<file path="src/rtl/key_buffer_reader.sv">
`default_nettype none
// ============================================================================
// Module      : key_buffer_reader
// Description : Consumer end of the keypoint buffer. Follows the raster scan
//               position, pops the buffer head once its descriptor window is
//               complete (or once it can no longer complete), and forwards
//               matched records through a small valid/ready output FIFO.
// Revision    : 1.0 - initial release
// ============================================================================
module key_buffer_reader #(
  parameter int IMG_W      = 640,
  parameter int IMG_H      = 480,
  parameter int OFF_X      = 15,
  parameter int OFF_Y      = 15,
  parameter int FIFO_DEPTH = 4
) (
  input  logic        i_clk,
  input  logic        i_rst,
  input  logic        i_frame_start,
  input  logic        i_pix_valid,
  input  logic [11:0] i_head_sin,
  input  logic [11:0] i_head_cos,
  input  logic [9:0]  i_head_x,
  input  logic [9:0]  i_head_y,
  input  logic [7:0]  i_head_score,
  output logic        o_hit,
  output logic        o_valid,
  input  logic        i_ready,
  output logic [11:0] o_sin,
  output logic [11:0] o_cos,
  output logic [9:0]  o_coor_x,
  output logic [9:0]  o_coor_y,
  output logic [7:0]  o_score,
  output logic [15:0] o_drop_cnt
);

  localparam int          AW      = $clog2(FIFO_DEPTH);
  localparam int          RW      = 52;
  localparam logic [10:0] C_X_MAX = 11'(IMG_W - 1);
  localparam logic [10:0] C_Y_MAX = 11'(IMG_H - 1);
  localparam logic [10:0] C_OFF_X = 11'(OFF_X);
  localparam logic [10:0] C_OFF_Y = 11'(OFF_Y);
  localparam logic [AW:0] C_FULL  = (AW + 1)'(FIFO_DEPTH);

  typedef enum logic [0:0] {
    ST_IDLE = 1'b0,
    ST_SCAN = 1'b1
  } state_t;

  state_t          state_q, state_d;
  logic [9:0]      cur_x_q, cur_x_d, cur_y_q, cur_y_d;
  logic [RW-1:0]   mem_q [FIFO_DEPTH];
  logic [RW-1:0]   mem_d [FIFO_DEPTH];
  logic [AW-1:0]   wr_ptr_q, wr_ptr_d, rd_ptr_q, rd_ptr_d;
  logic [AW:0]     count_q, count_d;
  logic [15:0]     drop_cnt_q, drop_cnt_d;

  logic [9:0]  pos_x, pos_y;
  logic [10:0] tx_sum, ty_sum;
  logic [9:0]  tx, ty;
  logic        scan, head_ok, match, stale, full, empty, push, pop, drop;

  // Scan position of the current pixel, clamped target, and hit decisions.
  // A frame-start pixel is (0,0) regardless of the stored counters.
  always_comb begin
    pos_x   = i_frame_start ? 10'd0 : cur_x_q;
    pos_y   = i_frame_start ? 10'd0 : cur_y_q;
    tx_sum  = {1'b0, i_head_x} + C_OFF_X;
    ty_sum  = {1'b0, i_head_y} + C_OFF_Y;
    tx      = (tx_sum > C_X_MAX) ? C_X_MAX[9:0] : tx_sum[9:0];
    ty      = (ty_sum > C_Y_MAX) ? C_Y_MAX[9:0] : ty_sum[9:0];
    scan    = (state_q == ST_SCAN);
    head_ok = (i_head_score != 8'd0);
    match   = scan && i_pix_valid && head_ok && (pos_x == tx) && (pos_y == ty);
    stale   = scan && head_ok && ((ty < pos_y) || ((ty == pos_y) && (tx < pos_x)));
    full    = (count_q == C_FULL);
    empty   = (count_q == '0);
    push    = match && !full;
    pop     = !empty && i_ready;
    drop    = (stale || (match && full)) && (drop_cnt_q != 16'hFFFF);
  end

  // Next-state for FSM, scan counters, FIFO and drop counter.
  always_comb begin
    state_d    = state_q;
    cur_x_d    = pos_x;
    cur_y_d    = pos_y;
    mem_d      = mem_q;
    wr_ptr_d   = wr_ptr_q;
    rd_ptr_d   = rd_ptr_q;
    count_d    = count_q;
    drop_cnt_d = drop_cnt_q;

    if (!scan && i_frame_start) begin
      state_d = ST_SCAN;
    end

    // Pixels only advance the counters once scanning (or on the sync pixel).
    if ((scan || i_frame_start) && i_pix_valid) begin
      if (pos_x == C_X_MAX[9:0]) begin
        cur_x_d = 10'd0;
        cur_y_d = (pos_y == C_Y_MAX[9:0]) ? 10'd0 : pos_y + 10'd1;
      end else begin
        cur_x_d = pos_x + 10'd1;
      end
    end

    if (push) begin
      mem_d[wr_ptr_q] = {i_head_sin, i_head_cos, i_head_x, i_head_y, i_head_score};
      wr_ptr_d        = wr_ptr_q + AW'(1);
    end
    if (pop) begin
      rd_ptr_d = rd_ptr_q + AW'(1);
    end
    if (push && !pop) begin
      count_d = count_q + (AW + 1)'(1);
    end else if (!push && pop) begin
      count_d = count_q - (AW + 1)'(1);
    end

    if (drop) begin
      drop_cnt_d = drop_cnt_q + 16'd1;
    end
  end

  // State registers; reset empties the FIFO and returns to idle.
  always_ff @(posedge i_clk or posedge i_rst) begin
    if (i_rst) begin
      state_q    <= ST_IDLE;
      cur_x_q    <= '0;
      cur_y_q    <= '0;
      wr_ptr_q   <= '0;
      rd_ptr_q   <= '0;
      count_q    <= '0;
      drop_cnt_q <= '0;
      for (int i = 0; i < FIFO_DEPTH; i++) begin
        mem_q[i] <= '0;
      end
    end else begin
      state_q    <= state_d;
      cur_x_q    <= cur_x_d;
      cur_y_q    <= cur_y_d;
      wr_ptr_q   <= wr_ptr_d;
      rd_ptr_q   <= rd_ptr_d;
      count_q    <= count_d;
      drop_cnt_q <= drop_cnt_d;
      mem_q      <= mem_d;
    end
  end

  assign o_hit      = match || stale;
  assign o_valid    = !empty;
  assign o_drop_cnt = drop_cnt_q;
  assign {o_sin, o_cos, o_coor_x, o_coor_y, o_score} = mem_q[rd_ptr_q];

endmodule
`default_nettype wire

</file>
<file path="config.mk">
export PLATFORM = ihp-sg13g2
export DESIGN_NAME = key_buffer_reader
export DESIGN_NICKNAME = d
export VERILOG_FILES = /design/src/rtl/key_buffer_reader.sv
export SDC_FILE = /design/constraint.sdc
export NUM_CORES = 1
export LEC_CHECK = 0
export ABC_AREA = 1
export BUFFER_PORTS_ARGS = -buffer_cell sg13g2_buf_2
export CAP_MARGIN = 5
export CELL_PAD_IN_SITES_DETAIL_PLACEMENT = 1
export CELL_PAD_IN_SITES_GLOBAL_PLACEMENT = 1
export CORE_UTILIZATION = 35
export DETAILED_ROUTE_END_ITERATION = 7
export PLACE_DENSITY = 0.71
export SLEW_MARGIN = 20
export SYNTH_ARGS = -nofsm -noshare
export SYNTH_HDL_FRONTEND = slang
export SYNTH_SLANG_ARGS = --single-unit
</file>
<file path="constraint.sdc">
create_clock -name i_clk -period 5.5 [get_ports i_clk]
set_input_delay 1.1 -clock i_clk [delete_from_list [all_inputs] [get_ports i_clk]]
set_output_delay 1.1 -clock i_clk [all_outputs]
set_load 0.01 [all_outputs]
</file>
<file path="ihp-sg13g2_excerpts/config.mk">
# From ihp-sg13g2/config.mk (excerpt)
# The design's config.mk overrides what is set with ?=.
export DONT_USE_CELLS += \
sg13g2_lgcp_1 \
sg13g2_sighold \
sg13g2_slgcp_1 \
sg13g2_dfrbp_2
export MIN_ROUTING_LAYER    ?= Metal2
export MAX_ROUTING_LAYER    ?= Metal5
</file>
<file path="ihp-sg13g2_excerpts/tech.lef">
# From ihp-sg13g2/lef/sg13g2_tech.lef (excerpt)
LAYER Metal1
  TYPE ROUTING ;
  DIRECTION HORIZONTAL ;
  PITCH 0.42 ;
  WIDTH 0.16 ;
END Metal1
LAYER Metal2
  TYPE ROUTING ;
  DIRECTION VERTICAL ;
  PITCH 0.48 ;
  WIDTH 0.20 ;
END Metal2
LAYER Metal3
  TYPE ROUTING ;
  DIRECTION HORIZONTAL ;
  PITCH 0.42 ;
  WIDTH 0.20 ;
END Metal3
LAYER Metal4
  TYPE ROUTING ;
  DIRECTION VERTICAL ;
  PITCH 0.48 ;
  WIDTH 0.20 ;
END Metal4
LAYER Metal5
  TYPE ROUTING ;
  DIRECTION HORIZONTAL ;
  PITCH 0.42 ;
  WIDTH 0.20 ;
END Metal5
# From ihp-sg13g2/lef/sg13g2_stdcell.lef (excerpt)
SITE CoreSite
  CLASS CORE ;
  SIZE 0.48 BY 3.78 ;
END CoreSite
</file>
<file path="ihp-sg13g2_excerpts/setRC.tcl">
# From ihp-sg13g2/setRC.tcl (excerpt)
# Resistance in kohm and capacitance in pF, per um of wire. Final timing uses extracted values instead.
set_layer_rc -layer Metal2 -resistance 2.53519E-03 -capacitance 1.69121E-04
set_layer_rc -layer Metal3 -resistance 1.54329E-03 -capacitance 1.82832E-04
set_layer_rc -layer Metal4 -resistance 6.31424E-04 -capacitance 1.66454E-04
set_layer_rc -layer Metal5 -resistance 6.84051E-04 -capacitance 8.57431E-05
set_wire_rc -signal -resistance 2.07259E-03 -capacitance 1.73072E-04
set_wire_rc -clock -resistance 2.48603E-03 -capacitance 1.44812E-04
</file>
<file path="ihp-sg13g2_excerpts/cells.lib">
/* Excerpt of the cell library that the flow read, with its values unchanged. Cells: for some kinds
   of gate, the type with the most total area after synthesis of run 1. It also covers part of the
   worst setup path after synthesis of run 1. Delay tables are given for some arcs of that path.
   Other cells, attributes and tables are omitted. */
/* ihp-sg13g2/lib/sg13g2_stdcell_typ_1p20V_25C.lib */
library (sg13g2_stdcell_typ_1p20V_25C) {
  delay_model : table_lookup;
  capacitive_load_unit (1,pf);
  leakage_power_unit : "1pW";
  time_unit : "1ns";
  voltage_unit : "1V";
  input_threshold_pct_fall : 50;
  input_threshold_pct_rise : 50;
  nom_temperature : 25;
  nom_voltage : 1.2;
  output_threshold_pct_fall : 50;
  output_threshold_pct_rise : 50;
  slew_lower_threshold_pct_fall : 20;
  slew_lower_threshold_pct_rise : 20;
  slew_upper_threshold_pct_fall : 80;
  slew_upper_threshold_pct_rise : 80;
  operating_conditions (sg13g2_stdcell_typ_1p20V_25C) {
    process : 1;
    temperature : 25;
    voltage : 1.2;
  }
  lu_table_template (TIMING_DELAY_7x7ds1) {
    variable_1 : input_net_transition;
    variable_2 : total_output_net_capacitance;
  }
  cell (sg13g2_buf_4) {
    area : 14.5152;
    pin (X) {
      direction : "output";
      function : "A";
      timing () {
        related_pin : "A";
        timing_sense : positive_unate;
        timing_type : combinational;
        cell_rise (TIMING_DELAY_7x7ds1) {
          index_1 ("0.0186, 0.0966, 0.174, 0.3294, 0.6408, 1.263, 2.5074");
          index_2 ("0.001, 0.0936, 0.156, 0.2592, 0.432, 0.72, 1.2");
          values ( \
            "0.0708627, 0.146472, 0.190494, 0.262318, 0.382614, 0.582578, 0.915767", \
            "0.112562, 0.189354, 0.233147, 0.305124, 0.425221, 0.625319, 0.958699", \
            "0.142069, 0.221334, 0.264958, 0.336668, 0.456993, 0.657009, 0.989728", \
            "0.186016, 0.270647, 0.313167, 0.384914, 0.504516, 0.704125, 1.03711", \
            "0.250398, 0.343617, 0.387176, 0.458528, 0.576566, 0.774763, 1.10751", \
            "0.343592, 0.452729, 0.497676, 0.567669, 0.685707, 0.882699, 1.21466", \
            "0.476174, 0.609273, 0.659483, 0.731131, 0.84833, 1.04444, 1.3752" \
          );
        }
      }
    }
    pin (A) {
      direction : "input";
      capacitance : 0.00370215;
      rise_capacitance : 0.0038592;
      fall_capacitance : 0.00354511;
    }
  }
  cell (sg13g2_dfrbpq_1) {
    area : 48.9888;
    cell_leakage_power : 510.516;
    pin (Q) {
      direction : "output";
      function : "IQ";
    }
    pin (CLK) {
      direction : "input";
      capacitance : 0.00276968;
      rise_capacitance : 0.00296935;
      fall_capacitance : 0.00253673;
    }
    pin (D) {
      direction : "input";
      capacitance : 0.00141962;
      rise_capacitance : 0.00140953;
      fall_capacitance : 0.00142972;
    }
    pin (RESET_B) {
      direction : "input";
      capacitance : 0.00508666;
      rise_capacitance : 0.00509659;
      fall_capacitance : 0.00507838;
    }
    ff (IQ,IQN) {
      clear : "RESET_B'";
      clocked_on : "CLK";
      next_state : "D";
    }
  }
  cell (sg13g2_nand2_1) {
    area : 7.2576;
    cell_leakage_power : 81.2456;
    pin (Y) {
      direction : "output";
      function : "!(A*B)";
    }
    pin (A) {
      direction : "input";
      capacitance : 0.00288593;
      rise_capacitance : 0.00292764;
      fall_capacitance : 0.00284422;
    }
    pin (B) {
      direction : "input";
      capacitance : 0.00297812;
      rise_capacitance : 0.00309603;
      fall_capacitance : 0.0028602;
    }
  }
  cell (sg13g2_nand2_2) {
    area : 10.8864;
    pin (Y) {
      direction : "output";
      function : "!(A*B)";
      timing () {
        related_pin : "A";
        timing_sense : negative_unate;
        timing_type : combinational;
        cell_rise (TIMING_DELAY_7x7ds1) {
          index_1 ("0.0186, 0.0966, 0.174, 0.3294, 0.6408, 1.263, 2.5074");
          index_2 ("0.001, 0.0468, 0.078, 0.1296, 0.216, 0.36, 0.6");
          values ( \
            "0.0204448, 0.0866931, 0.130066, 0.201709, 0.321519, 0.521535, 0.854174", \
            "0.0389719, 0.129352, 0.17423, 0.246253, 0.366263, 0.566894, 0.898911", \
            "0.0479238, 0.162963, 0.213153, 0.287989, 0.408361, 0.608127, 0.94122", \
            "0.0586559, 0.215349, 0.278572, 0.365618, 0.493871, 0.696396, 1.0294", \
            "0.0700427, 0.290943, 0.376267, 0.490198, 0.644725, 0.866484, 1.20814", \
            "0.0791267, 0.387389, 0.510154, 0.665455, 0.870482, 1.14542, 1.53377", \
            "0.0791996, 0.503868, 0.678895, 0.90381, 1.19155, 1.56492, 2.05927" \
          );
        }
      }
    }
    pin (A) {
      direction : "input";
      capacitance : 0.00559162;
      rise_capacitance : 0.00568422;
      fall_capacitance : 0.00549903;
    }
    pin (B) {
      direction : "input";
      capacitance : 0.00571313;
      rise_capacitance : 0.00595231;
      fall_capacitance : 0.00547395;
    }
  }
  cell (sg13g2_o21ai_1) {
    area : 9.072;
    cell_leakage_power : 126.64;
    pin (Y) {
      direction : "output";
      function : "!((A1+A2)*B1)";
    }
    pin (A1) {
      direction : "input";
      capacitance : 0.00337155;
      rise_capacitance : 0.00346418;
      fall_capacitance : 0.00327892;
    }
    pin (A2) {
      direction : "input";
      capacitance : 0.0033406;
      rise_capacitance : 0.00352754;
      fall_capacitance : 0.00315366;
    }
    pin (B1) {
      direction : "input";
      capacitance : 0.00320963;
      rise_capacitance : 0.00329962;
      fall_capacitance : 0.00311964;
    }
  }
}
</file>
After elaboration in Yosys (flattened, before gate mapping)
Cells that the tools add are included.
{"block": "word_totals", "register_bits": 252, "wordCells": 81}
{"block": "op_classes", "n_addsub": 9, "order_cmp": 7, "eq_ne": 7, "n_mux": 17, "bitwise_logic": 2, "n_reduce_logical": 28}
{"op": "208-bit bitwise mux", "count": 1}
{"op": "52-bit two-way mux", "count": 3}
{"op": "52-bit binary-select mux with 2-bit select", "count": 1}
{"op": "52-bit demux with 2-bit select", "count": 1}
{"op": "10-bit two-way mux", "count": 9}
{"op": "10-bit == test", "count": 3}
{"op": "10-bit by 4-bit adder with 11-bit output, second input constant", "count": 2}
{"op": "10-bit by 1-bit adder with 10-bit output, second input constant", "count": 2}
{"op": "10-bit less-than comparator", "count": 2}
{"op": "16-bit by 1-bit adder with 16-bit output, second input constant", "count": 1}
{"op": "1-bit logical AND", "count": 16}
{"op": "16-bit != test, second input constant", "count": 1}
{"op": "11-bit by 10-bit > comparator with 1-bit output, second input constant", "count": 1}
{"op": "11-bit by 9-bit > comparator with 1-bit output, second input constant", "count": 1}
{"op": "10-bit == test, second input constant", "count": 1}
{"op": "10-bit by 9-bit == test with 1-bit output, second input constant", "count": 1}
{"op": "8-bit nonzero test", "count": 1}
{"op": "3-bit greater-or-equal comparator, second input constant", "count": 2}
{"op": "3-bit two-way mux", "count": 2}
{"op": "2-bit inverter with 3-bit output", "count": 2}
{"op": "1-bit logical NOT", "count": 5}
{"op": "2-bit by 1-bit adder with 2-bit output, second input constant", "count": 2}
{"op": "1-bit logical OR", "count": 4}
{"op": "3-bit by 1-bit adder with 3-bit output, second input constant", "count": 1}
{"op": "other kinds (5)", "count": 5}

Logic depth before layout (Yosys ltp)
Gate-level depths: netlist of run 1.
{"block": "depth", "word_depth": 11, "mapped_depth": 27, "ltp_nobuf": 24}

Least setup slack after synthesis of run 1
OpenSTA, ideal clock, no wires.
{"block": "synth_timing", "kind": "input-to-output", "startpoint": "input port i_head_y[2]", "endpoint": "output port o_hit", "arrival_time_ns": 2.448, "setup_slack_ns": 1.952, "cell_stages": 14, "n_path_buf": 1, "path_cell_list": "inv_4 -> nand3_1 -> buf_4 -> nand4_1 -> xnor2_1 -> nand2_2 -> nand2_2 -> o21ai_1 -> nand2_1 -> nor2_2 -> nand3_1 -> nor3_2 -> and2_1 -> nand2b_1"}
{"block": "synth_via", "elab_chain_len": 8, "word_cells_on_any_way": 11, "classes_between": "add/sub (1); order compare (2); eq/ne (2); mux (1); reduce/logical (5)"}
{"element": "start, declared", "line_no": "24", "rtl": "input logic [9:0] i_head_y,"}
{"element": "10-bit by 4-bit adder with 11-bit output (*)", "line_no": "69", "rtl": "ty_sum = {1'b0, i_head_y} + C_OFF_Y;"}
{"element": "11-bit by 9-bit > comparator with 1-bit output", "line_no": "71", "rtl": "ty = (ty_sum > C_Y_MAX) ? C_Y_MAX[9:0] : ty_sum[9:0];"}
{"element": "10-bit two-way mux (*)", "line_no": "71"}
{"element": "parallel branches: the longest is 4 deep, another holds 10-bit less-than comparator"}
{"element": "1-bit logical OR (*)", "line_no": "151", "rtl": "assign o_hit = match || stale;"}
{"element": "end, declared", "line_no": "26", "rtl": "output logic o_hit,"}
Every way passes the cells marked *.

Worst setup path after layout of run 1
{"block": "layout_timing", "startpoint": "input port i_head_x[0]", "endpoint": "output port o_hit"}
{"block": "layout_via", "elab_chain_len": 8, "word_cells_on_any_way": 11, "classes_between": "add/sub (1); order compare (2); eq/ne (1); mux (1); reduce/logical (6)"}
{"element": "start, declared", "line_no": "23", "rtl": "input logic [9:0] i_head_x,"}
{"element": "10-bit by 4-bit adder with 11-bit output (*)", "line_no": "68", "rtl": "tx_sum = {1'b0, i_head_x} + C_OFF_X;"}
{"element": "11-bit by 10-bit > comparator with 1-bit output", "line_no": "70", "rtl": "tx = (tx_sum > C_X_MAX) ? C_X_MAX[9:0] : tx_sum[9:0];"}
{"element": "10-bit two-way mux (*)", "line_no": "70"}
{"element": "10-bit less-than comparator", "line_no": "75", "rtl": "stale = scan && head_ok && ((ty < pos_y) || ((ty == pos_y) && (tx < pos_x)));"}
{"element": "1-bit logical AND", "line_no": "75"}
{"element": "1-bit logical OR", "line_no": "75"}
{"element": "1-bit logical AND", "line_no": "75"}
{"element": "1-bit logical OR (*)", "line_no": "151"}
Mark *: on every way between the ends. The rest lies on a longest branch, timed or not.

Use of the excerpt's cells after synthesis of run 1
{"cell": "dfrbpq_1", "count": 252, "total_area_um2": 12345.2}
{"cell": "nand2_1", "count": 412, "total_area_um2": 2990.1}
{"cell": "o21ai_1", "count": 223, "total_area_um2": 2023.1}
{"cell": "buf_4", "count": 15, "total_area_um2": 217.7}
{"cell": "nand2_2", "count": 20, "total_area_um2": 217.7}
{"cell": "types not in the excerpt (26)", "count": 558, "total_area_um2": 5588.2}
{"cell": "total", "count": 1480, "total_area_um2": 23382.0}

Worst setup path after synthesis of run 1, arc by arc
OpenSTA, ideal clock, no wires.
{"block": "synth_launch", "kind": "input-to-output", "input_arrival_ns": 1.1000}
{"cell": "inv_4", "arc": "A -> Y", "edges": "rise -> fall", "input_slew_ns": 0.0000, "output_load_pF": 0.0246, "cell_delay_ns": 0.0249, "t_out_ns": 1.1249}
{"cell": "nand3_1", "arc": "B -> Y", "edges": "fall -> rise", "input_slew_ns": 0.0217, "output_load_pF": 0.0039, "cell_delay_ns": 0.0388, "t_out_ns": 1.1638}
{"cell": "buf_4", "arc": "A -> X", "edges": "rise -> rise", "input_slew_ns": 0.0351, "output_load_pF": 0.0162, "cell_delay_ns": 0.0921, "t_out_ns": 1.2559}
{"cell": "nand4_1", "arc": "A -> Y", "edges": "rise -> fall", "input_slew_ns": 0.0342, "output_load_pF": 0.0136, "cell_delay_ns": 0.1638, "t_out_ns": 1.4197}
{"cell": "xnor2_1", "arc": "B -> Y", "edges": "fall -> fall", "input_slew_ns": 0.1829, "output_load_pF": 0.0116, "cell_delay_ns": 0.1714, "t_out_ns": 1.5911}
{"cell": "nand2_2", "arc": "A -> Y", "edges": "fall -> rise", "input_slew_ns": 0.0941, "output_load_pF": 0.0144, "cell_delay_ns": 0.0646, "t_out_ns": 1.6557}
{"cell": "nand2_2", "arc": "A -> Y", "edges": "rise -> fall", "input_slew_ns": 0.0527, "output_load_pF": 0.0234, "cell_delay_ns": 0.0906, "t_out_ns": 1.7463}
{"cell": "o21ai_1", "arc": "A2 -> Y", "edges": "fall -> rise", "input_slew_ns": 0.0856, "output_load_pF": 0.0091, "cell_delay_ns": 0.1429, "t_out_ns": 1.8892}
{"cell": "nand2_1", "arc": "A -> Y", "edges": "rise -> fall", "input_slew_ns": 0.1318, "output_load_pF": 0.0058, "cell_delay_ns": 0.0854, "t_out_ns": 1.9746}
{"cell": "nor2_2", "arc": "A -> Y", "edges": "fall -> rise", "input_slew_ns": 0.0647, "output_load_pF": 0.0062, "cell_delay_ns": 0.0697, "t_out_ns": 2.0443}
{"cell": "nand3_1", "arc": "C -> Y", "edges": "rise -> fall", "input_slew_ns": 0.0546, "output_load_pF": 0.0054, "cell_delay_ns": 0.0961, "t_out_ns": 2.1404}
{"cell": "nor3_2", "arc": "C -> Y", "edges": "fall -> rise", "input_slew_ns": 0.0743, "output_load_pF": 0.0084, "cell_delay_ns": 0.0969, "t_out_ns": 2.2373}
{"cell": "and2_1", "arc": "A -> X", "edges": "rise -> rise", "input_slew_ns": 0.0960, "output_load_pF": 0.0080, "cell_delay_ns": 0.1200, "t_out_ns": 2.3573}
{"cell": "nand2b_1", "arc": "A_N -> Y", "edges": "rise -> rise", "input_slew_ns": 0.0477, "output_load_pF": 0.0100, "cell_delay_ns": 0.0909, "t_out_ns": 2.4482}
{"block": "synth_path_end", "arrival_time_ns": 2.4482, "required_time_ns": 4.4000, "setup_slack_ns": 1.9518}

==> results summary, run 1 <==
The flow ran to the end, and the final reports show no timing, DRC or antenna violations. The unique cell type count in the Yosys netlist is 31. The area growth from synthesis to layout came out at 10.6%. The number of cell rows came out at 68. The average wire per standard cell is 29.2 um.

Across the run, the number of max-cap violations was 0. The post-synthesis area per instance is 15.8 um2. At the pin with the least slew margin, the transition time is 357 ps. Clock latency on the worst-skew pair, taken at its later pin, is 300 ps. The height of the die is 293 um. After the last flow step, the layout net total stands at 1776.

At the end of routability-driven placement, the weighted congestion stood at 0.475. The final critical path takes up 74.5% of the cycle. By startpoint and endpoint, the worst setup path is classified as in2out. The register bit count reported by yosys came out at 252.

The synthesized netlist occupies a cell area of 23400 um2. Sequential cells burn 60.4% of the power. The final critical path time including I/O delays and setup came out at 4100 ps.

Setup repair after global routing left no endpoint under its margin. The final non-filler cell area came out at 25900 um2. The total clock buffers created by CTS is 41. The standard cell core area came out at 66300 um2. The routed wire length is 50.2 mm.

The data required time of the worst path came out at 4400 ps. The residual overflow from global routing is 0. In this run the worst hold path is classified as reg2reg. In the routed layout, each cell is associated on average with a via count of 6.25. The number of hold-slack violations in the final timing report is 0. The clock passes through at most 3 buffers. The first TritonRoute pass finished after 4 iterations. After the first detailed-routing iteration, the DRC count stood at 456. The die covers 86100 um2. The final setup TNS is 0 ps. The global-route wire length before repair is 79.3 mm. The floorplan die width is 293 um.

STA classifies the critical path startpoint as an input port. For this run, the total global-route usage over all layers was measured as 7.62%. The count of H-tree levels built during CTS came out at 3. In this run the clock root is driven by a buf_8. The routed via count is 10.7k. The instance area after placement came out at 24200 um2. The share of power burned in combinational logic is 2.7%. The post-route netlist has 12.0% of its cells at a drive strength greater than 1. The sequential share of the synthesized area came out at 52.8%.

The power density over the cells is 159 nW/um2. Counting every net in the synthesized netlist gives 1537. The switching power is 629 uW. The total of hold buffers inserted after clock tree synthesis came out at 0. The count of final max-slew check failures is 0. TritonCTS built the clock tree.

Net switching is 15.3% of the power. The total number of tap cells came out at 0. The antenna diode instance count is 0. The achievable frequency came out at 244 MHz. Setup violations remaining at the end of the flow were counted as 0. The leakage power figure came out at 2.50 uW. The I/O pin count came out at 127. The number of instances in the synthesized netlist came out at 1480. Across the routed clock network, the largest skew measured is 9.28 ps. The total internal power came out at 3480 uW.

The share of the core filled with cells is 39.0%. The largest fanout on the critical path came out at 8. Gates resized during post-CTS repair numbered 0. The number of nets still failing antenna checks after routing came out at 0.

The number of global-route vias before repair is 11.6k. The maximum vdd drop is 0.00205 V. Once the clock tree was built, the setup fixing pass inserted 0 buffers. In the routed design, unresolved DRC markers number 0. The count of clock tree sinks is 252. The starting density of the core came out at 35.3%.

The initial antenna violation count was 0. The count of yosys warnings during synthesis came out at 1. The max-fanout violation count came out at 0. The number of input and output port buffers inserted is 126. At the worst endpoint, the arrival time is 3000 ps. The clock transition at the register clock pins on the worst setup and hold paths after CTS came out at 30 ps. The maximum number of pins on one net before global-route repair came out at 9. The category of the worst setup path capture point is an output pin. The worst slew margin relative to its limit came out at 85.8%.

The clock network is responsible for 36.9% of the overall power. The detailed-placement wirelength estimate came out at 39.1 mm.
metal layers:
| layer | track usage, % | up-vias | routed length [um] |
|---|---|---|---|
| Metal3 | 12.0 | 98 | 22100 |
| Metal5 | 0 | - | 0 |
| Metal4 | 0 | 0 | 677 |
| Metal2 | 19.1 | 5054 | 27400 |
| Metal1 | - | 5577 | - |
cells by family (layout without fill, tap and decap cells):
logic type,Yosys count,in the layout,share of synthesized area (%)
buffers and inverters,197,435,9.07
AOI/OAI and AO/OA,398,398,15.9
DFF,252,252,52.8
and+or+nand+nor,598,598,20.1
xor gates and xnor gates,35,35,2.17
cell usage in the layout, fill, tap and decap left out, drive strengths merged:
cell type  Yosys  routed
a21o           1       1
nor2b         20      20
nand3b         1       1
and2           2       2
buf           91     328
nor3          19      19
o21ai        223     223
nor2          54      54
nand4         10      10
nand2        432     432
nor4           6       6
a21oi        120     120
nand2b         7       7
xor2          10      10
inv          106     107
nand3         47      47
xnor2         25      25
dfrbpq       252     252
a221oi         1       1
a22oi         53      53
area by class of cell:
class	count	area [um2]
fill	4690	40400
multi-input combinational	1031	8920
clock buffer	41	1660
clock inverter	1	10.9
sequential	252	12300
inverter	106	599
timing repair buffer	287	2320
cell usage after synthesis, drive strengths merged:
library cell / instances / area (um2)
nand2: 432 / 3210
dfrbpq: 252 / 12300
o21ai: 223 / 2020
a21oi: 120 / 1090
inv: 106 / 597
buf: 91 / 1520
nor2: 54 / 414
a22oi: 53 / 575
nand3: 47 / 426
xnor2: 25 / 363
nor2b: 20 / 185
nor3: 19 / 187
nand4: 10 / 109
xor2: 10 / 145
nand2b: 7 / 68.9
nor4: 6 / 65.3
and2: 2 / 18.1
a21o: 1 / 12.7
a221oi: 1 / 14.5
nand3b: 1 / 12.7
worst max-delay path, cell delays in order:
cell and delay (ps):
buf_2 90, nor2_2 110, nand3_1 180, nand4_1 120, nand3_1 100, nand2_2 60, buf_1 150, inv_1 90
o21ai_1 100, nand2_1 80, nor2_1 70, nand3_1 160, nor2b_1 90, nor2_1 60, a21oi_1 80, nand2_1 60
nand2_1 60, nand2b_1 110, buf_2 110
sequential cells by signal (all words and copies together), names as in the netlist:
name,count
rd_ptr_q,2
cur_x_q,10
cur_y_q,10
wr_ptr_q,2
scan,1
count_q,3
mem_q,208
o_drop_cnt,16
per-stage QoR:
step	power (uW)	cells	setup WS (ps)	hold WS [ps]
2_1_floorplan	2580	1480	1950	260
3_3_place_gp	2620	1676	1460	273
3_5_place_dp	2620	1676	1280	281
4_1_cts	4130	1718	1380	289
5_1_grt	4210	1718	1110	302
6_report	4110	1718	1400	285
worst paths after layout:
| path | start | end | slack, ps | cells after the start |
|---|---|---|---|---|
| max | i_head_x[0] | o_hit | 1400 | 19 |
| min reg2reg | cur_y_q[6] | cur_y_q[6] | 290 | 1 |
| max reg2reg | cur_x_q[9] | mem_q[193] | 2780 | 18 |
| max in group asynchronous | i_rst | o_drop_cnt[7] | 3140 | 7 |
| min in group asynchronous | i_rst | mem_q[78] | 1140 | 2 |
| min | cur_y_q[6] | cur_y_q[6] | 290 | 1 |
power by group through the flow:
| stage | Combinational, uW | Sequential, uW | Clock (uW) |
|---|---|---|---|
| 3_3_place_gp | 111 | 2500 | 0 |
| 2_1_floorplan | 63.2 | 2520 | 0 |
| 5_1_grt | 126 | 2480 | 1610 |
| 3_5_place_dp | 114 | 2500 | 0 |
| 4_1_cts | 114 | 2480 | 1540 |
| 6_report | 112 | 2480 | 1520 |
No activity file was read; power rests on OpenSTA's default activity.
==> run 2, diff against run 1 <==
clock period = 3.7 ns   (was 5.5 ns; I/O delays follow)
==> run 2 against run 1 <==
Compared with the run above:
- worst hold slack better by 0.83 ps
- sequential share of layout area decreased by 0.22 points
- largest cell class unchanged
- via count increased by 0.61%
- core utilization is 0.18 points higher
- clock skew increased by 0.54 ps
- register-to-register slack worse by 1700 ps
- cell count up 0.58%
- highest routed layer unchanged
==> results summary, run 2 (same netlist as run 1, synthesis figures left out) <==
Result of the run: finished clean (unchanged). The maximum vdd drop came to 0.0112 V (was 0.00205 V). The number of hold-slack violations in the final timing report was 0 (unchanged). The category of the worst setup path capture point is an output pin (unchanged). The register bank with the most flops is mem_q (unchanged). The total routing usage reported by global routing is 7.81% (was 7.62%).

The starting density of the core came out at 35.3% (unchanged). The count of clock tree sinks is 252 (unchanged). The critical path data arrival time came out at 2650 ps (was 3000 ps). The number of setup violations in the final report was 0 (unchanged). The total clock buffers created by CTS came out at 41 (unchanged). Most used cells in the layout excluding fill and tap cells: 412 x nand2_1, 252 x dfrbpq_1, 223 x o21ai_1, 156 x buf_1, 137 x buf_2 (was 412 x nand2_1, 252 x dfrbpq_1, 223 x o21ai_1, 159 x buf_1, 128 x buf_2). The height of the die is 293 um (unchanged). The area enclosed by the die boundary is 86100 um2 (unchanged).

RSZ-0062 raised after global routing: false (unchanged). The number of resized instances in the post-cts repair step is 0 (unchanged). The worst slew margin relative to its limit came out at 83.2% (was 85.8%). The number of flip-flops under the largest register name was 208 (unchanged). The final setup skew is 9.82 ps (was 9.28 ps).

The total number of tap cells is 0 (unchanged). The ratio of routed vias to standard cells came out at 6.25 (about the same). The global-route wire length before repair came to 80.4 mm (was 79.3 mm). The number of setup buffers added after CTS is 0 (unchanged).

The final non-filler cell total is 1728 (was 1718). The total of hold buffers inserted after clock tree synthesis came out at 0 (unchanged). The startpoint-to-endpoint class of the critical path is in2out (unchanged). The number of remaining DRC errors is 0 (unchanged). The Metal4 capacity usage during global routing came to 0% (unchanged). The max capacitance violation total came out at 0 (unchanged). The I/O pin count is 127 (unchanged). The number of buffers on the longest clock path is 3 (unchanged). The count of TritonRoute iterations in the first routing pass was 4 (unchanged). The class of the tightest hold or removal check is reg2reg (unchanged). The number of input and output port buffers inserted is 126 (unchanged). The number of global-route vias before repair came out at 11.7k (was 11.6k). The initial antenna violation count was 0 (unchanged).

The count of final max-slew check failures was 0 (unchanged). The leakage power figure is 2.48 uW (was 2.50 uW). The fraction of layout cells with a size suffix above 1 came out at 12.7% (was 12.0%). The data required time of the worst path came out at 2960 ps (was 4400 ps).

The CTS tree is done (unchanged). The final non-filler cell area is 26000 um2 (was 25900 um2). The transition time of the tightest slew-check pin came out at 420 ps (was 357 ps). The total power after layout is 6110 uW (was 4110 uW). The maximum number of pins on one net before global-route repair came out at 9 (unchanged).

The number of cell rows came to 68 (unchanged). The filler cell count is 4709 (was 4690). The number of nets still failing antenna checks after routing came out at 0 (unchanged). The instance area after placement came out at 24300 um2 (was 24200 um2). The kind of start point of the critical path is an input port (unchanged). The start point of the worst hold path is mem_q[11] (was cur_y_q[6]). The routed via count came out at 10.8k (was 10.7k). The largest fanout on the critical path was 7 (was 8). The clock root buffer was buf_8 (unchanged). Timing would allow up to 295 MHz.

The average wire per standard cell is 29.7 um (was 29.2 um). The floorplan die width is 293 um (unchanged). The clock insertion delay at the later pin of the skew report came to 300 ps (about the same). The worst setup path startpoint is i_head_y[0] (was i_head_x[0]). The beginning of the worst register-to-register path is o_drop_cnt[0] (was cur_x_q[9]). The Metal3 track utilization from global routing is 12.6% (was 12.0%). The antenna diode instance count is 0 (unchanged). The number of placed instances, taps included came out at 1686 (was 1676). The area growth from synthesis to layout came out at 11.1% (was 10.6%). The most common cell after layout, fill and taps aside is nand2_1 (unchanged). The layer with the highest usage after global routing is Metal2 (unchanged). The final setup TNS came out at 0 ps (unchanged). The detailed-placement wirelength estimate was 39.6 mm (was 39.1 mm). The Metal2 demand-to-capacity share in global routing is 19.3% (was 19.1%). The count of H-tree levels built during CTS is 3 (unchanged). The max-fanout violation count came out at 0 (unchanged). The worst slack on hold paths came out at 286 ps (was 285 ps). The weighted congestion at the end of routability-driven global placement came out at 0.477 (was 0.475). The standard cell core area came out at 66300 um2 (unchanged).

The power density over the cells is 235 nW/um2 (was 159 nW/um2). The clock transition at the register clock pins on the worst setup and hold paths after CTS came to 20 ps (was 30 ps). The number of design-rule violations left by the first detailed-router iteration is 437 (was 456).

The routed wire length was 51.4 mm (was 50.2 mm). The number of nets in the layout came out at 1786 (was 1776). The residual overflow from global routing is 0 (unchanged).

The final critical path time including I/O delays and setup is 3390 ps. The final critical-path share of the clock period is 91.7%.
run 2: changes by cell type in the layout (fill, tap and decap cells not counted):
cell,previous run,this run
buf_2,128,137
buf_4,0,4
buf_1,159,156
run 2: layer usage:
layer,wire (um),part of all wire (%)
Metal5,0,0
Metal2,28400,55
Metal4,239,0.47
Metal3,22800,44
run 2: final timing paths:
path / end / slack [ps] / cells past startpoint
setup reg to reg: o_drop_cnt[4] / 1060 / 19
max in group asynchronous: mem_q[190] / 1940 / 6
hold reg to reg: mem_q[11] / 290 / 2
min in group asynchronous: mem_q[156] / 860 / 3
hold / removal: mem_q[11] / 290 / 2
setup / recovery: o_hit / 310 / 17
run 2: final cells by class:
type	instances	area, um2	area share (%)
clock inverters	1	10.9	0.0419
clock buffers	41	1660	6.41
inverters	106	599	2.31
flip-flops and latches	252	12300	47.5
multi-input cells	1031	8920	34.3
repair buffers	297	2430	9.37
run 2: critical path, cell delays in order:
cell      delay, ps
buf_2            90
nor2_2           80
nand3_1         220
nand3_1         110
nand2_1         130
nor3_1          150
nand2_2         120
nand2_2         100
inv_1            70
nand3_1          80
o21ai_1         100
nor2_2           90
nand3_1         110
nor3_2          120
and2_1          140
nand2b_1        110
buf_2           110
run 2: where the power goes:
group | total (uW) | switching, uW | internal, uW
combinational | 168 | 121 | 46.7
sequential | 3690 | 2.03 | 3690
clock | 2250 | 816 | 1440
run 2: metrics by stage:
stage          worst slack, ps  utilization (%)
2_1_floorplan              597                -
3_3_place_gp               313             36.7
3_5_place_dp              89.3             36.7
4_1_cts                    301             39.2
5_1_grt                   40.0             39.2
6_report                   306             39.2
==> run 3, diff against run 2 <==
CTS_BUF_LIST = sg13g2_buf_4 sg13g2_buf_8   (was unset)
HOLD_SLACK_MARGIN = 0.03   (was unset)
==> run 3 against run 2 <==
Compared with the run above:
- non-clock buffer count unchanged
- maximum frequency up 1.3%
- largest cell class unchanged
- clock skew is 0.57 ps lower
- count of clock-buffer cells in the layout is the same
- combinational power is essentially flat
- sequential cell count did not move
- highest routed layer unchanged
- critical path depth is 1 lower
==> results summary, run 3 (same netlist as run 1, synthesis figures left out) <==
The CTS tree is done (unchanged). The number of placed instances, taps included came out at 1686 (unchanged). The critical path data arrival time is 2610 ps (was 2650 ps).

The total power after layout is 5380 uW (was 6110 uW). The filler cell count is 4751 (was 4709). The transition time of the tightest slew-check pin is 435 ps (was 420 ps). The area growth from synthesis to layout is 8.11% (was 11.1%). Critical-path cell list: buf_2, nor2_2, nand3_1, nand3_1, nand2_1, nor3_1, nand2_2, nand2_2, nor2b_1, a21oi_1, nor2b_1, nand3_1, nor3_2, and2_1, nand2b_1, buf_2 (was buf_2, nor2_2, nand3_1, nand3_1, nand2_1, nor3_1, nand2_2, nand2_2, inv_1, nand3_1, o21ai_1, nor2_2, nand3_1, nor3_2, and2_1, nand2b_1, buf_2). The floorplan die width came out at 293 um (unchanged). The number of buffers on the longest clock path came out at 3 (unchanged).

The initial antenna violation count came out at 0 (unchanged). The clock root buffer is buf_8 (unchanged). The number of nets in the layout is 1786 (unchanged). The final setup TNS came out at 0 ps (unchanged). The final critical path time including I/O delays and setup came out at 3350 ps (was 3390 ps). The category of the worst setup path capture point is an output pin (unchanged). The average wire per standard cell came out at 29.7 um (about the same). The kind of start point of the critical path is an input port (unchanged). The weighted congestion at the end of routability-driven global placement is 0.477 (unchanged). The count of final max-slew check failures is 0 (unchanged). The number of cell rows is 68 (unchanged). The power density over the cells is 213 nW/um2 (was 235 nW/um2).

The global-route wire length before repair is 80.5 mm (was 80.4 mm). The number of resized instances in the post-cts repair step is 0 (unchanged). The count of H-tree levels built during CTS was 3 (unchanged). The number of global-route vias before repair is 11.7k (about the same). The standard cell core area is 66300 um2 (unchanged).

The instance area after placement is 24300 um2 (unchanged). The antenna diode instance count came out at 0 (unchanged). The maximum vdd drop was 0.00507 V (was 0.0112 V). The cell type of the slowest stage on the worst timing path is nand3_1 (unchanged).

The total number of tap cells was 0 (unchanged). The largest fanout on the critical path came to 7 (unchanged). The worst slack on hold paths is 288 ps (was 286 ps). The final non-filler cell area came out at 25300 um2 (was 26000 um2). Most used cells in the layout excluding fill and tap cells: 412 x nand2_1, 252 x dfrbpq_1, 223 x o21ai_1, 156 x buf_1, 137 x buf_2 (unchanged).

The I/O pin count is 127 (unchanged). The fraction of layout cells with a size suffix above 1 is 12.7% (about the same). The maximum number of pins on one net before global-route repair is 9 (unchanged). The number of hold-slack violations in the final timing report was 0 (unchanged). The startpoint-to-endpoint class of the critical path is in2out (unchanged). The residual overflow from global routing is 0 (unchanged). The Metal4 wire length is 631 um (was 239 um).

The number of setup buffers added after CTS was 0 (unchanged). The count of TritonRoute iterations in the first routing pass came out at 4 (unchanged). The number of design-rule violations left by the first detailed-router iteration came out at 434 (was 437).

The height of the die is 293 um (unchanged). The clock transition at the register clock pins on the worst setup and hold paths after CTS is 30 ps (was 20 ps). The max capacitance violation total is 0 (unchanged). The detailed-placement wirelength estimate came out at 39.6 mm (unchanged). The starting density of the core is 35.3% (unchanged). The peak per-stage delay on the critical path came out at 210 ps (was 220 ps). The leakage power figure is 2.50 uW (was 2.48 uW). The number of flip-flops under the largest register name is 208 (unchanged). The total routing usage reported by global routing came out at 7.80% (was 7.81%). The final setup skew came to 9.25 ps (was 9.82 ps).

The worst slew margin relative to its limit is 82.6% (was 83.2%). The max-fanout violation count is 0 (unchanged). The final critical-path share of the clock period was 90.6% (was 91.7%). The area enclosed by the die boundary was 86100 um2 (unchanged). The number of input and output port buffers inserted is 126 (unchanged). Result of the run: finished clean (unchanged). The buffers plus inverters on the worst setup path came to 2 (was 3). The Metal3 layer wire length in the routed design came to 22.9 mm (was 22.8 mm).

The most common cell after layout, fill and taps aside is nand2_1 (unchanged). The total clock buffers created by CTS is 41 (unchanged). The number of nets still failing antenna checks after routing was 0 (unchanged). The data required time of the worst path came out at 2960 ps (about the same). The dominant cell type by count on the critical path is nand3_1 (unchanged). The register bank with the most flops was mem_q (unchanged). The number of setup violations in the final report came out at 0 (unchanged). The family of cells with the greatest summed delay on the critical path is simple AND/OR/NAND/NOR gates (unchanged). The total routed wire length on the Metal2 layer came out at 27.9 mm (was 28.4 mm).

The total of hold buffers inserted after clock tree synthesis came out at 0 (unchanged). The achievable frequency came out at 298 MHz (was 295 MHz). The clock insertion delay at the later pin of the skew report came out at 280 ps (was 300 ps).

RSZ-0062 raised after global routing: false (unchanged). The routed wire length came out at 51.4 mm (unchanged). The count of clock tree sinks was 252 (unchanged). The ratio of routed vias to standard cells is 6.29 (was 6.25).

The final non-filler cell total is 1730 (was 1728). The class of the tightest hold or removal check is reg2reg (unchanged). The routed via count came out at 10.9k (was 10.8k). The number of remaining DRC errors is 0 (unchanged).
run 3: cell count changes in the layout (fill, tap and decap cells not counted):
cell / change
buf_16: -32
buf_8: +32
inv_1: +2
inv_2: +1
inv_4: -1
run 3: cell type report:
| class | instances | area [um2] | share of cell area, % |
|---|---|---|---|
| flip-flops and latches | 252 | 12300 | 48.8 |
| clock inverters | 3 | 18.1 | 0.0718 |
| multi-input cells | 1031 | 8920 | 35.3 |
| inverters | 106 | 599 | 2.37 |
| repair buffers | 297 | 2430 | 9.62 |
| clock buffers | 41 | 967 | 3.83 |
run 3: final timing paths:
kind	start	endpoint	slack [ps]	depth (start not counted)
worst max register to register	o_drop_cnt[0]	o_drop_cnt[4]	1050	19
worst min-delay path	mem_q[158]	mem_q[158]	290	2
max in group asynchronous	i_rst	mem_q[186]	1920	6
min in group asynchronous	i_rst	mem_q[156]	870	3
worst min register to register	mem_q[158]	mem_q[158]	290	2
worst max-delay path	i_head_y[0]	o_hit	350	16
run 3: metal layers:
metal	vias up	part of all wire (%)	track usage, %
Metal1	5604	-	-
Metal2	5155	54	19.2
Metal3	123	44	12.6
Metal4	0	1.2	0
Metal5	-	0	0
run 3: metrics by stage:
stage               setup WS [ps]  util [%]
CTS                           330      38.2
floorplan                     597         -
finish                        349      38.2
global route                 29.4      38.2
detailed placement           89.3      36.7
global placement              313      36.7
run 3: power breakdown:
group	switching (uW)	internal, uW
clock	706	822
combinational	121	46.7
sequential	2.02	3680
total	829	4550
run 3: tightest hold or removal path, cell delays in order (launching register included):
cell	delay [ps]
dfrbpq_1	180
nand2_1	40
o21ai_1	40
